**src/rtl/rle_decompressor.sv**
```systemverilog
// Run-length decoder: expands (count, value) records into consecutive RAM writes until a zero-count marker.
// First write two cycles after the count is accepted; stall_i holds emission, input is taken only while fetching.
module rle_decompressor #(
  parameter int DATA_W = 16,
  parameter int ADDR_W = 16
) (
  input  logic              clk_i,
  input  logic              rst_n_i,
  input  logic              start_i,
  input  logic [ADDR_W-1:0] base_addr_i,
  input  logic [DATA_W-1:0] in_data_i,
  input  logic              in_valid_i,
  output logic              in_ready_o,
  input  logic              stall_i,
  output logic [DATA_W-1:0] data_out_o,
  output logic              write_en_o,
  output logic [ADDR_W-1:0] addr_o,
  output logic              busy_o,
  output logic              done_o
);

  localparam logic [2:0] S_IDLE      = 3'd0;
  localparam logic [2:0] S_GET_COUNT = 3'd1;
  localparam logic [2:0] S_GET_VALUE = 3'd2;
  localparam logic [2:0] S_EMIT      = 3'd3;
  localparam logic [2:0] S_DONE      = 3'd4;

  localparam logic [ADDR_W-1:0] ADDR_ONE = {{(ADDR_W-1){1'b0}}, 1'b1};
  localparam logic [DATA_W-1:0] DATA_ONE = {{(DATA_W-1){1'b0}}, 1'b1};

  logic [2:0]        state_q, state_d;
  logic [ADDR_W-1:0] addr_q, addr_d;
  logic [DATA_W-1:0] remain_q, remain_d;
  logic [DATA_W-1:0] value_q, value_d;

  logic fetching;
  logic in_fire;
  logic wr_fire;

  assign fetching = (state_q == S_GET_COUNT) || (state_q == S_GET_VALUE);

  // A Start cycle never completes a handshake, so ready is masked by it.
  assign in_ready_o = fetching && !start_i;
  assign in_fire    = in_valid_i && in_ready_o;
  assign write_en_o = (state_q == S_EMIT) && !stall_i;
  assign wr_fire    = write_en_o;

  assign data_out_o = value_q;
  assign addr_o     = addr_q;
  assign busy_o     = fetching || (state_q == S_EMIT);
  assign done_o     = (state_q == S_DONE);

  always_comb begin
    state_d  = state_q;
    addr_d   = addr_q;
    remain_d = remain_q;
    value_d  = value_q;

    if (start_i) begin
      addr_d   = base_addr_i;
      remain_d = '0;
      state_d  = S_GET_COUNT;
    end else begin
      case (state_q)
        S_GET_COUNT: begin
          if (in_fire) begin
            if (in_data_i != '0) begin
              remain_d = in_data_i;
              state_d  = S_GET_VALUE;
            end else begin
              state_d  = S_DONE;
            end
          end
        end
        S_GET_VALUE: begin
          if (in_fire) begin
            value_d = in_data_i;
            state_d = S_EMIT;
          end
        end
        S_EMIT: begin
          if (wr_fire) begin
            addr_d   = addr_q + ADDR_ONE;
            remain_d = remain_q - DATA_ONE;
            if (remain_q == DATA_ONE) begin
              state_d = S_GET_COUNT;
            end
          end
        end
        S_DONE:  state_d = S_DONE;
        default: state_d = S_IDLE;
      endcase
    end
  end

  always_ff @(posedge clk_i or negedge rst_n_i) begin
    if (!rst_n_i) begin
      state_q  <= S_IDLE;
      addr_q   <= '0;
      remain_q <= '0;
      value_q  <= '0;
    end else begin
      state_q  <= state_d;
      addr_q   <= addr_d;
      remain_q <= remain_d;
      value_q  <= value_d;
    end
  end

endmodule

```
**config.mk**
```make
export PLATFORM = ihp-sg13g2
export DESIGN_NAME = rle_decompressor
export DESIGN_NICKNAME = d
export VERILOG_FILES = /design/src/rtl/rle_decompressor.sv
export SDC_FILE = /design/constraint.sdc
export NUM_CORES = 1
export LEC_CHECK = 0
export ABC_AREA = 1
export BUFFER_PORTS_ARGS = -buffer_cell sg13g2_buf_4
export CAP_MARGIN = 20
export CORE_MARGIN = 20
export CORE_UTILIZATION = 49
export CTS_CLUSTER_SIZE = 4
export DETAILED_ROUTE_END_ITERATION = 10
export PLACE_DENSITY = 0.78
export SLEW_MARGIN = 10
export SYNTH_ARGS = -nofsm -noshare
export SYNTH_HDL_FRONTEND = slang
export SYNTH_SLANG_ARGS = --single-unit
```
**constraint.sdc**
```tcl
create_clock -name clk_i -period 1.3 [get_ports clk_i]
set_input_delay 0.195 -clock clk_i [delete_from_list [all_inputs] [get_ports clk_i]]
set_output_delay 0.195 -clock clk_i [all_outputs]
set_load 0.01 [all_outputs]
```
== Word-level counts from Yosys, hierarchy flattened ==
Cells that the tools add are included.

* Add/subtract/negate cells: 2
* Multipliers: 0
* Div/mod/pow operators: 0
* Magnitude comparators: 0
* Eq/ne operators: 10
* Shift-type cells: 0
* Muxes and demuxes: 15
* Bitwise gates (word level): 1
* Reductions and logical operators: 15

{| class="wikitable"
|+ Operator list
! operator !! count
|-
| 2-to-1 mux 16 bit || 7
|-
| one-hot mux 16 bit (2 select lines) || 1
|-
| 2-to-1 mux 3 bit || 6
|-
| adder 16 x 1 -> 16 bit, second input constant || 1
|-
| equality test 16 x 1 -> 1 bit, second input constant || 1
|-
| nonzero test 16 bit || 1
|-
| subtractor 16 x 1 -> 16 bit, second input constant || 1
|-
| one-hot mux 3 bit (4 select lines) || 1
|-
| inequality test 3 bit, second input constant || 3
|-
| AND reduction 4 bit || 2
|-
| equality test 3 x 2 -> 1 bit, second input constant || 2
|-
| inequality test 3 x 2 -> 1 bit, second input constant || 2
|-
| nonzero test 2 bit || 2
|-
| equality test 3 x 1 -> 1 bit, second input constant || 1
|-
| equality test 3 bit, second input constant || 1
|-
| logical AND 1 bit || 3
|-
| AND reduction 3 bit || 1
|-
| nonzero test 3 bit || 1
|-
| logical NOT 1 bit || 2
|-
| logical OR 1 bit || 2
|-
| AND reduction 2 bit || 1
|-
| NOT 1 bit || 1
|}

* Register bits after elaboration: 51
* Bits in latches: 0
* Bits in writable memories: 0
* ROM bits: 0
* Output and inout bits: 36
* Memories kept: 0

== Logic depth before layout (Yosys ltp) ==
Gate-level depths: netlist of the first run.

* Depth in word-level cells: 7
* Gate-level depth with buffers: 12
* Depth with buffers taken out: 12

== Least setup slack after synthesis of the first run ==
Ideal clock, no wire load.

* Path kind: register -> register
* From: reg addr_q[1], in the netlist addr_o[1]
* To: reg addr_q[14], in the netlist addr_o[14]
* Arrival time: 1304 ps
* Required time: 1172 ps
* Slack: -132 ps
* Stages on the path, launching flop included: 11
* Path buffers: 0
* Cell sequence: dfrbpq_1 nand2_2 nor3_2 nand4_1 nor3_2 nand4_1 nor2_1 nand2_2 nand2_1 nand3_1 a22oi_1

* Longest elaborated chain between the ends: 4

{| class="wikitable"
|+ RTL lines
! what !! line !! text
|-
| from (decl) || 32 || <nowiki>logic [ADDR_W-1:0] addr_q, addr_d;</nowiki>
|-
| from (signal assigned) || 104 || <nowiki>addr_q <= addr_d;</nowiki>
|-
| adder 16 x 1 -> 16 bit || 83 || <nowiki>addr_d = addr_q + ADDR_ONE;</nowiki>
|-
| 2-to-1 mux 16 bit || 82 || <nowiki>if (wr_fire) begin</nowiki>
|-
| 2-to-1 mux 16 bit || 64 || <nowiki>case (state_q)</nowiki>
|-
| 2-to-1 mux 16 bit || 59 || <nowiki>if (start_i) begin</nowiki>
|}

Every way passes these cells. The select of a mux whose other input is x is not followed.
A chain may end at the register's enable or synchronous reset.

== Final worst setup path of the first run ==
* From: reg addr_q[1], in the netlist addr_o[1]
* To: reg addr_q[15], in the netlist addr_o[15]

The elaborated chain is that of the path after synthesis.

==> impl_metrics.json, run 1 <==
{
  "slew_viol_final": 0,
  "min_period_over_period_pct": 106,
  "vdd_drop_max_mv": 10.7,
  "antenna_found_initial": 0,
  "clk_pin_slew_ns": 0.05,
  "synth_area_leaders": "dfrbpq_1 (50%), o21ai_1 (6.7%), nand2_1 (5.7%), mux2_1 (5.4%), a21oi_1 (4.9%)",
  "portBuffers": 72,
  "grt_setup_unrepaired": "true",
  "syn_area_mm2": 0.00500,
  "final_common_cell": "buf_1",
  "power.leakage_uw": 0.230,
  "setup_viol": 16,
  "startpoint": "addr_o[1]$_DFFE_PN0P_",
  "htreeDepth": 3,
  "synth_compound_area_share_pct": 17.6,
  "initial_core_util_pct": 50.5,
  "synth_top_area_share_pct": 50.0,
  "ys_seq_elements": 51,
  "gp_congestion": 0.522,
  "cp.arrival_ns": 1.50,
  "die_h_um": 141,
  "grt_pass1_vias": 2834,
  "criticalPathCategory": "reg2reg",
  "pre_cts_ws_ns": -0.142,
  "wl_per_cell_um": 23.9,
  "finalHoldViolations": 0,
  "drv_fanout": 0,
  "critPathLaunchType": "register",
  "setup_ws_ns": -0.0763,
  "worstMarginPinSlew_ns": 0.276,
  "rows": 26,
  "synth_comb_area_leader": "simple AND/OR/NAND/NOR gates",
  "vias_per_cell": 5.86,
  "layout_common_cells": "buf_1 (84), buf_4 (83), dfrbpq_1 (47)",
  "grt-ovfl-total": 0,
  "root_buffer": "buf_4",
  "min_from": "base_addr_i[8]",
  "yosys.area_share.xor_xnor_pct": 0.581,
  "status": "complete, but fails checks",
  "slew_headroom_pct": 89.0,
  "fmax_mhz": 727,
  "syn_to_final_growth_pct": 40.1,
  "yosysTopAreaCell": "dfrbpq_1",
  "nets": 533,
  "vias": 2936,
  "die-area_mm2": 0.0199,
  "hold_path_class": "in2reg",
  "power_uw": 5950,
  "syn-num-nets": 360,
  "cts_hold_buf": 0,
  "finalWorstPathRequiredPeriod_ns": 1.38,
  "io_pins": 73,
  "synthMuxAreaShare_pct": 5.45,
  "clockBufferDepth": 2,
  "fin_util_pct": 70.7,
  "reg2reg_from": "addr_o[1]$_DFFE_PN0P_",
  "drt_wl_total_mm": 12.0,
  "cts_tree": "done",
  "drc": 0,
  "synth_simple_gate_area_share_pct": 19.7,
  "syn-instance-count": 323,
  "antennaDiodeCount": 0,
  "hpwl_mm": 9.34,
  "taps": 0,
  "grt_first_pass_wirelength_mm": 18.2,
  "fp.dieW_um": 141,
  "ys_types": 26,
  "grt_max_degree": 9,
  "dr.pass1.iters": 4,
  "fillCellCount": 487,
  "failed_checks": "setup timing",
  "finClkSkew_ns": 0.00864,
  "core-area_mm2": 0.00991,
  "end_kind": "register",
  "cts_buffers": 9,
  "grt.total_usage_pct": 8.22,
  "ant_nets": 0,
  "p_per_area_mw_per_mm2": 849,
  "drv_cap": 0,
  "synth_warnings": 1,
  "yosysSeqAreaShare_pct": 50.0,
  "clock-sinks": 51,
  "crit_fanout": 2,
  "drt_iter0_drc": 222,
  "clk_latency_ns": 0.23,
  "drive_gt1_share_pct": 27.7,
  "worstPathRequired_ns": 1.42,
  "syn_avg_cell_area_um2": 15.5
}
path summary, 6_finish.rpt:
kind,end,slack (ns),depth (start not counted)
max in group asynchronous,addr_o[6]$_DFFE_PN0P_,0.75,3
min in group asynchronous,data_out_o[3]$_DFFE_PN0P_,0.17,1
worst min register to register,data_out_o[7]$_DFFE_PN0P_,0.30,2
worst min-delay path,addr_o[8]$_DFFE_PN0P_,0.15,3
worst max-delay path,addr_o[15]$_DFFE_PN0P_,-0.08,12
worst max register to register,addr_o[15]$_DFFE_PN0P_,-0.08,12
metrics by stage:
| stage | area (µm²) | hold slack (ns) | std cells | TNS [ns] |
|---|---|---|---|---|
| global route | 7010 | 0.129 | 501 | -2.55 |
| floorplan | 5030 | 0.267 | 323 | -0.753 |
| finish | 7010 | 0.149 | 501 | -0.594 |
| CTS | 6910 | 0.133 | 497 | -0.133 |
| global placement | 6540 | 0.282 | 459 | -0.557 |
| detailed placement | 6540 | 0.286 | 459 | -1.83 |
state kept, by name, indices dropped and copies added, names as in the netlist:
name        flops
remain_q       16
data_out_o     16
addr_o         16
state_q         3
synth_stat cells:
cell type  number
inv_2           1
nand4_1         4
nand3b_1        1
nand2_2         5
nor3_1          8
o21ai_1        37
a22oi_1        21
nor2b_1         2
nor2_2          3
a21oi_1        27
buf_1          10
mux2_1         15
nor4_2          1
nor4_1          7
nand2b_1        5
inv_1          39
nand2_1        39
dfrbpq_1       51
nor2_1         21
buf_2           2
buf_8           1
a21o_1          2
nor3_2          4
nand3_1        12
xnor2_1         2
a221oi_1        3
critical path, stage by stage, from the launching register on:
cell and delay [ns]:
dfrbpq_2 0.20, nand2_2 0.06, nor3_2 0.09, nand4_1 0.16
nor3_2 0.11, nand4_1 0.13, buf_2 0.12, nor3_2 0.12
nand2_2 0.08, nand2_2 0.03, nand3_1 0.07, nand2_1 0.04
nand2_1 0.04
per-layer routing:
layer / vias up / wire length (µm) / part of all wire, % / GRT usage (%)
Metal1: 1516 / - / - / -
Metal2: 1315 / 5970 / 50 / 21.6
Metal4: 2 / 747 / 6.2 / 0.286
Metal5: - / 36 / 0.30 / 0
Metal3: 103 / 5210 / 44 / 12.2
logic make-up after synthesis:
kind of cell	count (synthesis)
and+or+nand+nor	112
xor gates and xnor gates	2
buffers and inverters	53
AOI/OAI and AO/OA	90
DFF	51
muxes	15
area by class of cell:
cell class,instances,area [µm²],share of cell area (%)
Clock buffer,11,145,2.07
Sequential cell,51,2510,35.8
Clock inverter,5,27.2,0.389
Multi-Input combinational cell,219,2220,31.7
Inverter,40,234,3.34
Timing Repair Buffer,175,1870,26.7
report_power, final:
part	switching, µW	internal (µW)
clock	341	284
sequential	244	2870
combinational	1100	1110
what timing repair did:
action / 4_1_cts / 5_1_grt
setup endpoints to repair: 19 / 45
pin swaps: 5 / 4
setup buffers: 22 / 9
gates resized for setup: 17 / 12
Note: power is estimated with default switching activity, not from simulation.
==> inputs of run 2 (changes only) <==
--- a/config.mk
+++ b/config.mk
@@ -10,9 +10,9 @@
 export CAP_MARGIN = 20
 export CORE_MARGIN = 20
 export CORE_UTILIZATION = 49
-export CTS_CLUSTER_SIZE = 4
 export DETAILED_ROUTE_END_ITERATION = 10
 export PLACE_DENSITY = 0.78
+export SETUP_SLACK_MARGIN = 0.5
 export SLEW_MARGIN = 10
 export SYNTH_ARGS = -nofsm -noshare
 export SYNTH_HDL_FRONTEND = slang
==> impl_metrics.json, run 2 (synthesis gave the netlist of run 1 again) <==
{
  "status": "complete, but fails checks",
  "failed_checks": "setup timing",
  "wl_per_cell_um": 26.2,
  "p_per_area_mw_per_mm2": 866,
  "slew_headroom_pct": 90.9,
  "drive_gt1_share_pct": 35.4,
  "htreeDepth": 3,
  "fmax_mhz": 721,
  "p_sw_share_pct": 29.4,
  "cp.arrival_ns": 1.51,
  "setup_viol": 22,
  "nets": 566,
  "taps": 0,
  "root_buffer": "buf_4",
  "clockBufferDepth": 2,
  "antenna_found_initial": 0,
  "drc": 0,
  "vias": 3221,
  "drv_fanout": 0,
  "grt-ovfl-total": 0,
  "grt_setup_unrepaired": "true",
  "setup_ws_ns": -0.0876,
  "drt_iter0_drc": 316,
  "critPathLaunchType": "register",
  "antennaDiodeCount": 0,
  "finClkSkew_ns": 0.00570,
  "clk_latency_ns": 0.24,
  "dr.pass1.iters": 4,
  "grt_max_degree": 9,
  "ant_nets": 0,
  "clkPwrFrac_pct": 9.8,
  "slew_viol_final": 0,
  "power.leakage_uw": 0.207,
  "cts_hold_buf": 0,
  "die_h_um": 141,
  "p_sw_uw": 1970,
  "clock-sinks": 51,
  "portBuffers": 72,
  "clk_pin_slew_ns": 0.05,
  "seqPwrFrac_pct": 47.3,
  "core-area_mm2": 0.00991,
  "cts_tree": "done",
  "fin_cells": 534,
  "fin_util_pct": 78.1,
  "hpwl_mm": 9.84,
  "grt_first_pass_wirelength_mm": 20.2,
  "layout_common_cells": "buf_1 (99), buf_4 (76), o21ai_1 (37)",
  "fp.dieW_um": 141,
  "grt_pass1_vias": 3023,
  "finalWorstPathRequiredPeriod_ns": 1.39,
  "syn_to_final_growth_pct": 54.7,
  "grt.total_usage_pct": 9.02,
  "crit_fanout": 3,
  "worstMarginPinSlew_ns": 0.229,
  "cts_buffers": 9,
  "drt_wl_total_mm": 14.0,
  "drv_cap": 0,
  "io_pins": 73,
  "finalHoldViolations": 0,
  "die-area_mm2": 0.0199,
  "criticalPathCategory": "reg2reg",
  "gp_congestion": 0.531,
  "whs_ns": 0.134,
  "final.setup.tns_ns": -1.21,
  "p_comb_share_pct": 42.9,
  "final_area_mm2": 0.00773,
  "vdd_drop_max_mv": 9.70,
  "end_kind": "register",
  "final_common_cell": "buf_1",
  "rows": 26,
  "worstPathRequired_ns": 1.42,
  "placed_area_mm2": 0.00654,
  "hold_path_class": "in2async",
  "vias_per_cell": 6.03,
  "initial_core_util_pct": 50.5,
  "place_inst": 457,
  "min_period_over_period_pct": 107,
  "internal-power_uw": 4730
}
run 2: cell types whose count changed in the layout (fill, tap and decap cells not counted), sizes merged:
cell / change
buf: +33
run 2: metrics by stage:
stage	setup WS [ns]	total power, µW
2_1_floorplan	-0.125	4140
3_3_place_gp	-0.00310	5090
3_5_place_dp	-0.0517	5170
4_1_cts	-0.0264	6440
5_1_grt	-0.215	7000
6_report	-0.0876	6700
run 2: power groups by stage:
stage	clock network (µW)	logic [µW]	registers [µW]
floorplan	0	984	3160
global placement	0	1920	3160
detailed placement	0	2000	3170
CTS	654	2640	3150
global route	721	3070	3210
finish	657	2870	3170
run 2: area by class of cell:
| class | count | area (µm²) |
|---|---|---|
| Clock inverter | 5 | 27.2 |
| Sequential cell | 51 | 2530 |
| Timing Repair Buffer | 208 | 2470 |
| Inverter | 40 | 263 |
| Fill cell | 396 | 2170 |
| Clock buffer | 11 | 145 |
| Multi-Input combinational cell | 219 | 2300 |
run 2: path summary, 6_finish.rpt:
path	start	endpoint	slack, ns	cells past startpoint
min in group clk_i	base_addr_i[1]	addr_o[1]$_DFFE_PN0P_	0.14	3
min	rst_n_i	remain_q[0]$_DFFE_PN0P_	0.13	1
max reg2reg	addr_o[1]$_DFFE_PN0P_	addr_o[15]$_DFFE_PN0P_	-0.09	12
min reg2reg	data_out_o[12]$_DFFE_PN0P_	data_out_o[12]$_DFFE_PN0P_	0.31	2
max in group asynchronous	rst_n_i	addr_o[7]$_DFFE_PN0P_	0.72	3
max	addr_o[1]$_DFFE_PN0P_	addr_o[15]$_DFFE_PN0P_	-0.09	12
run 2: layer usage:
layer   part of all wire [%]  wire length, µm  up-vias  GRT usage, %
Metal2                    52             7250     1448          24.6
Metal5                  0.16               23        -             0
Metal4                   8.8             1240        2         0.477
Metal1                     -                -     1578             -
Metal3                    39             5480      193          12.6
run 2: timing repair:
action | 4_1_cts | 5_1_grt
pin swaps | 23 | 16
gates resized for setup | 65 | 31
endpoints found under the setup margin | 59 | 68
setup buffers | 44 | 17
run 2: worst max-delay path: stages (launching register included):
cell and delay, ns:
dfrbpq_2 0.20, nand2_2 0.06, nor3_2 0.09, nand4_1 0.16, nor3_2 0.15, nand4_1 0.12
buf_2 0.12, nor3_2 0.12, nand2_2 0.07, nand2_1 0.04, nand3_1 0.06, nand2_1 0.04
nand2_1 0.04
==> inputs of run 3 (changes only) <==
--- a/config.mk
+++ b/config.mk
@@ -11,7 +11,8 @@
 export CORE_MARGIN = 20
 export CORE_UTILIZATION = 49
 export DETAILED_ROUTE_END_ITERATION = 10
-export PLACE_DENSITY = 0.78
+export MAX_ROUTING_LAYER = Metal4
+export PLACE_DENSITY = 0.87
 export SETUP_SLACK_MARGIN = 0.5
 export SLEW_MARGIN = 10
 export SYNTH_ARGS = -nofsm -noshare
==> impl_metrics.json, run 3 (synthesis gave the netlist of run 1 again) <==
{
  "status": "complete, but fails checks",
  "failed_checks": "setup timing",
  "vdd_drop_max_mv": 12.2,
  "core-area_mm2": 0.00991,
  "initial_core_util_pct": 50.5,
  "rows": 26,
  "io_pins": 73,
  "critPathBufInv": 2,
  "crit_fanout": 3,
  "slew_headroom_pct": 90.3,
  "setup_viol": 23,
  "nets": 561,
  "hpwl_mm": 9.48,
  "min_period_over_period_pct": 115,
  "dr.pass1.iters": 4,
  "drt_wl_total_mm": 14.5,
  "setup_ws_ns": -0.192,
  "gp_congestion": 0.647,
  "placed_area_mm2": 0.00651,
  "cp.arrival_ns": 1.61,
  "end_kind": "register",
  "place_inst": 450,
  "clk_pin_slew_ns": 0.06,
  "cts_tree": "done",
  "fin_cells": 529,
  "criticalPathCategory": "reg2reg",
  "htreeDepth": 3,
  "portBuffers": 72,
  "grt_max_degree": 9,
  "antennaDiodeCount": 0,
  "worstPathRequired_ns": 1.41,
  "drc": 0,
  "ant_nets": 0,
  "fillCellCount": 357,
  "grt_pass1_vias": 2999,
  "fp.dieW_um": 141,
  "grt_setup_unrepaired": "true",
  "layout_common_cells": "buf_1 (88), buf_4 (77), o21ai_1 (37), dfrbpq_1 (37), inv_1 (33)",
  "finalHoldViolations": 0,
  "root_buffer": "buf_4",
  "finalWorstPathRequiredPeriod_ns": 1.49,
  "cts_buffers": 9,
  "multiInputGateArea_mm2": 0.00231,
  "worstMarginPinSlew_ns": 0.244,
  "path_cells": "nand2_2, nor3_2, nand4_1, nor3_2, nand4_1, buf_4, buf_1, nor2_2, nand2_2, nand2_1, nand3_1, a22oi_1",
  "grt.total_usage_pct": 13.1,
  "fmax_mhz": 670,
  "die_h_um": 141,
  "power.leakage_uw": 0.209,
  "drv_fanout": 0,
  "grt_first_pass_wirelength_mm": 20.7,
  "clockBufferDepth": 2,
  "die-area_mm2": 0.0199,
  "critPathTopFamily": "simple AND/OR/NAND/NOR gates",
  "antenna_found_initial": 0,
  "vias": 3294,
  "wl_per_cell_um": 27.5,
  "seq_area_mm2": 0.00252,
  "critPathLaunchType": "register",
  "clk_latency_ns": 0.24,
  "crit_slowest_cell": "dfrbpq_2",
  "fin_util_pct": 79.6,
  "final_area_mm2": 0.00789,
  "drt_iter0_drc": 281,
  "whs_ns": 0.130,
  "p_per_area_mw_per_mm2": 858,
  "slew_viol_final": 0,
  "final_common_cell": "buf_1",
  "finClkSkew_ns": 0.0143,
  "clock-sinks": 51,
  "power_uw": 6770,
  "vias_per_cell": 6.23,
  "hold_path_class": "in2reg",
  "drv_cap": 0,
  "drive_gt1_share_pct": 36.9,
  "slowest_delay_ns": 0.20,
  "grt-ovfl-total": 0,
  "taps": 0,
  "syn_to_final_growth_pct": 57.8
}
run 3: timing repair:
action,CTS,global route
pin swaps,25,17
endpoints found under the setup margin,64,68
hold buffers,0,0
gates cloned,0,0
setup buffers,51,12
gates resized for setup,86,29
run 3: metrics by stage:
stage | setup TNS [ns] | worst slack (ns)
after floorplan | -0.368 | -0.125
after global placement | -0.333 | -0.0430
after detailed placement | -0.880 | -0.0848
after CTS | -0.152 | -0.0573
after global routing | -3.56 | -0.297
final | -1.34 | -0.192
run 3: worst register-to-register path: cells and delay by family, from the launching register on:
kind                   cells  stage delay, ns
buffers and inverters      2            0.20
and+or+nand+nor            9            0.89
DFF                        1            0.20
AOI/OAI and AO/OA          1            0.08
run 3: area by class of cell:
type | instances | share of cell area, %
repair buffers | 203 | 33.2
multi-input cells | 219 | 29.3
flip-flops and latches | 51 | 32.0
inverters | 40 | 3.31
clock inverters | 5 | 0.345
clock buffers | 11 | 1.84
run 3: layer usage:
metal,GRT usage [%],up-vias,wire length (µm)
Metal2,26.7,1553,7790
Metal3,12.4,172,5560
Metal4,0.572,0,1180
Metal5,-,-,0
Metal1,-,1569,-
run 3: power breakdown:
part           internal (µW)  switching [µW]
clock                    285             383
sequential              2880             277
combinational           1590            1350
run 3: worst paths after layout:
kind	cells past startpoint	slack [ns]	start	end
max in group asynchronous	3	0.73	rst_n_i	data_out_o[10]$_DFFE_PN0P_
min reg2reg	2	0.30	remain_q[12]$_DFFE_PN0P_	remain_q[12]$_DFFE_PN0P_
max	12	-0.19	addr_o[0]$_DFFE_PN0P_	addr_o[14]$_DFFE_PN0P_
min in group asynchronous	1	0.16	rst_n_i	remain_q[13]$_DFFE_PN0P_
min	3	0.13	base_addr_i[0]	addr_o[0]$_DFFE_PN0P_
max reg2reg	12	-0.19	addr_o[0]$_DFFE_PN0P_	addr_o[14]$_DFFE_PN0P_
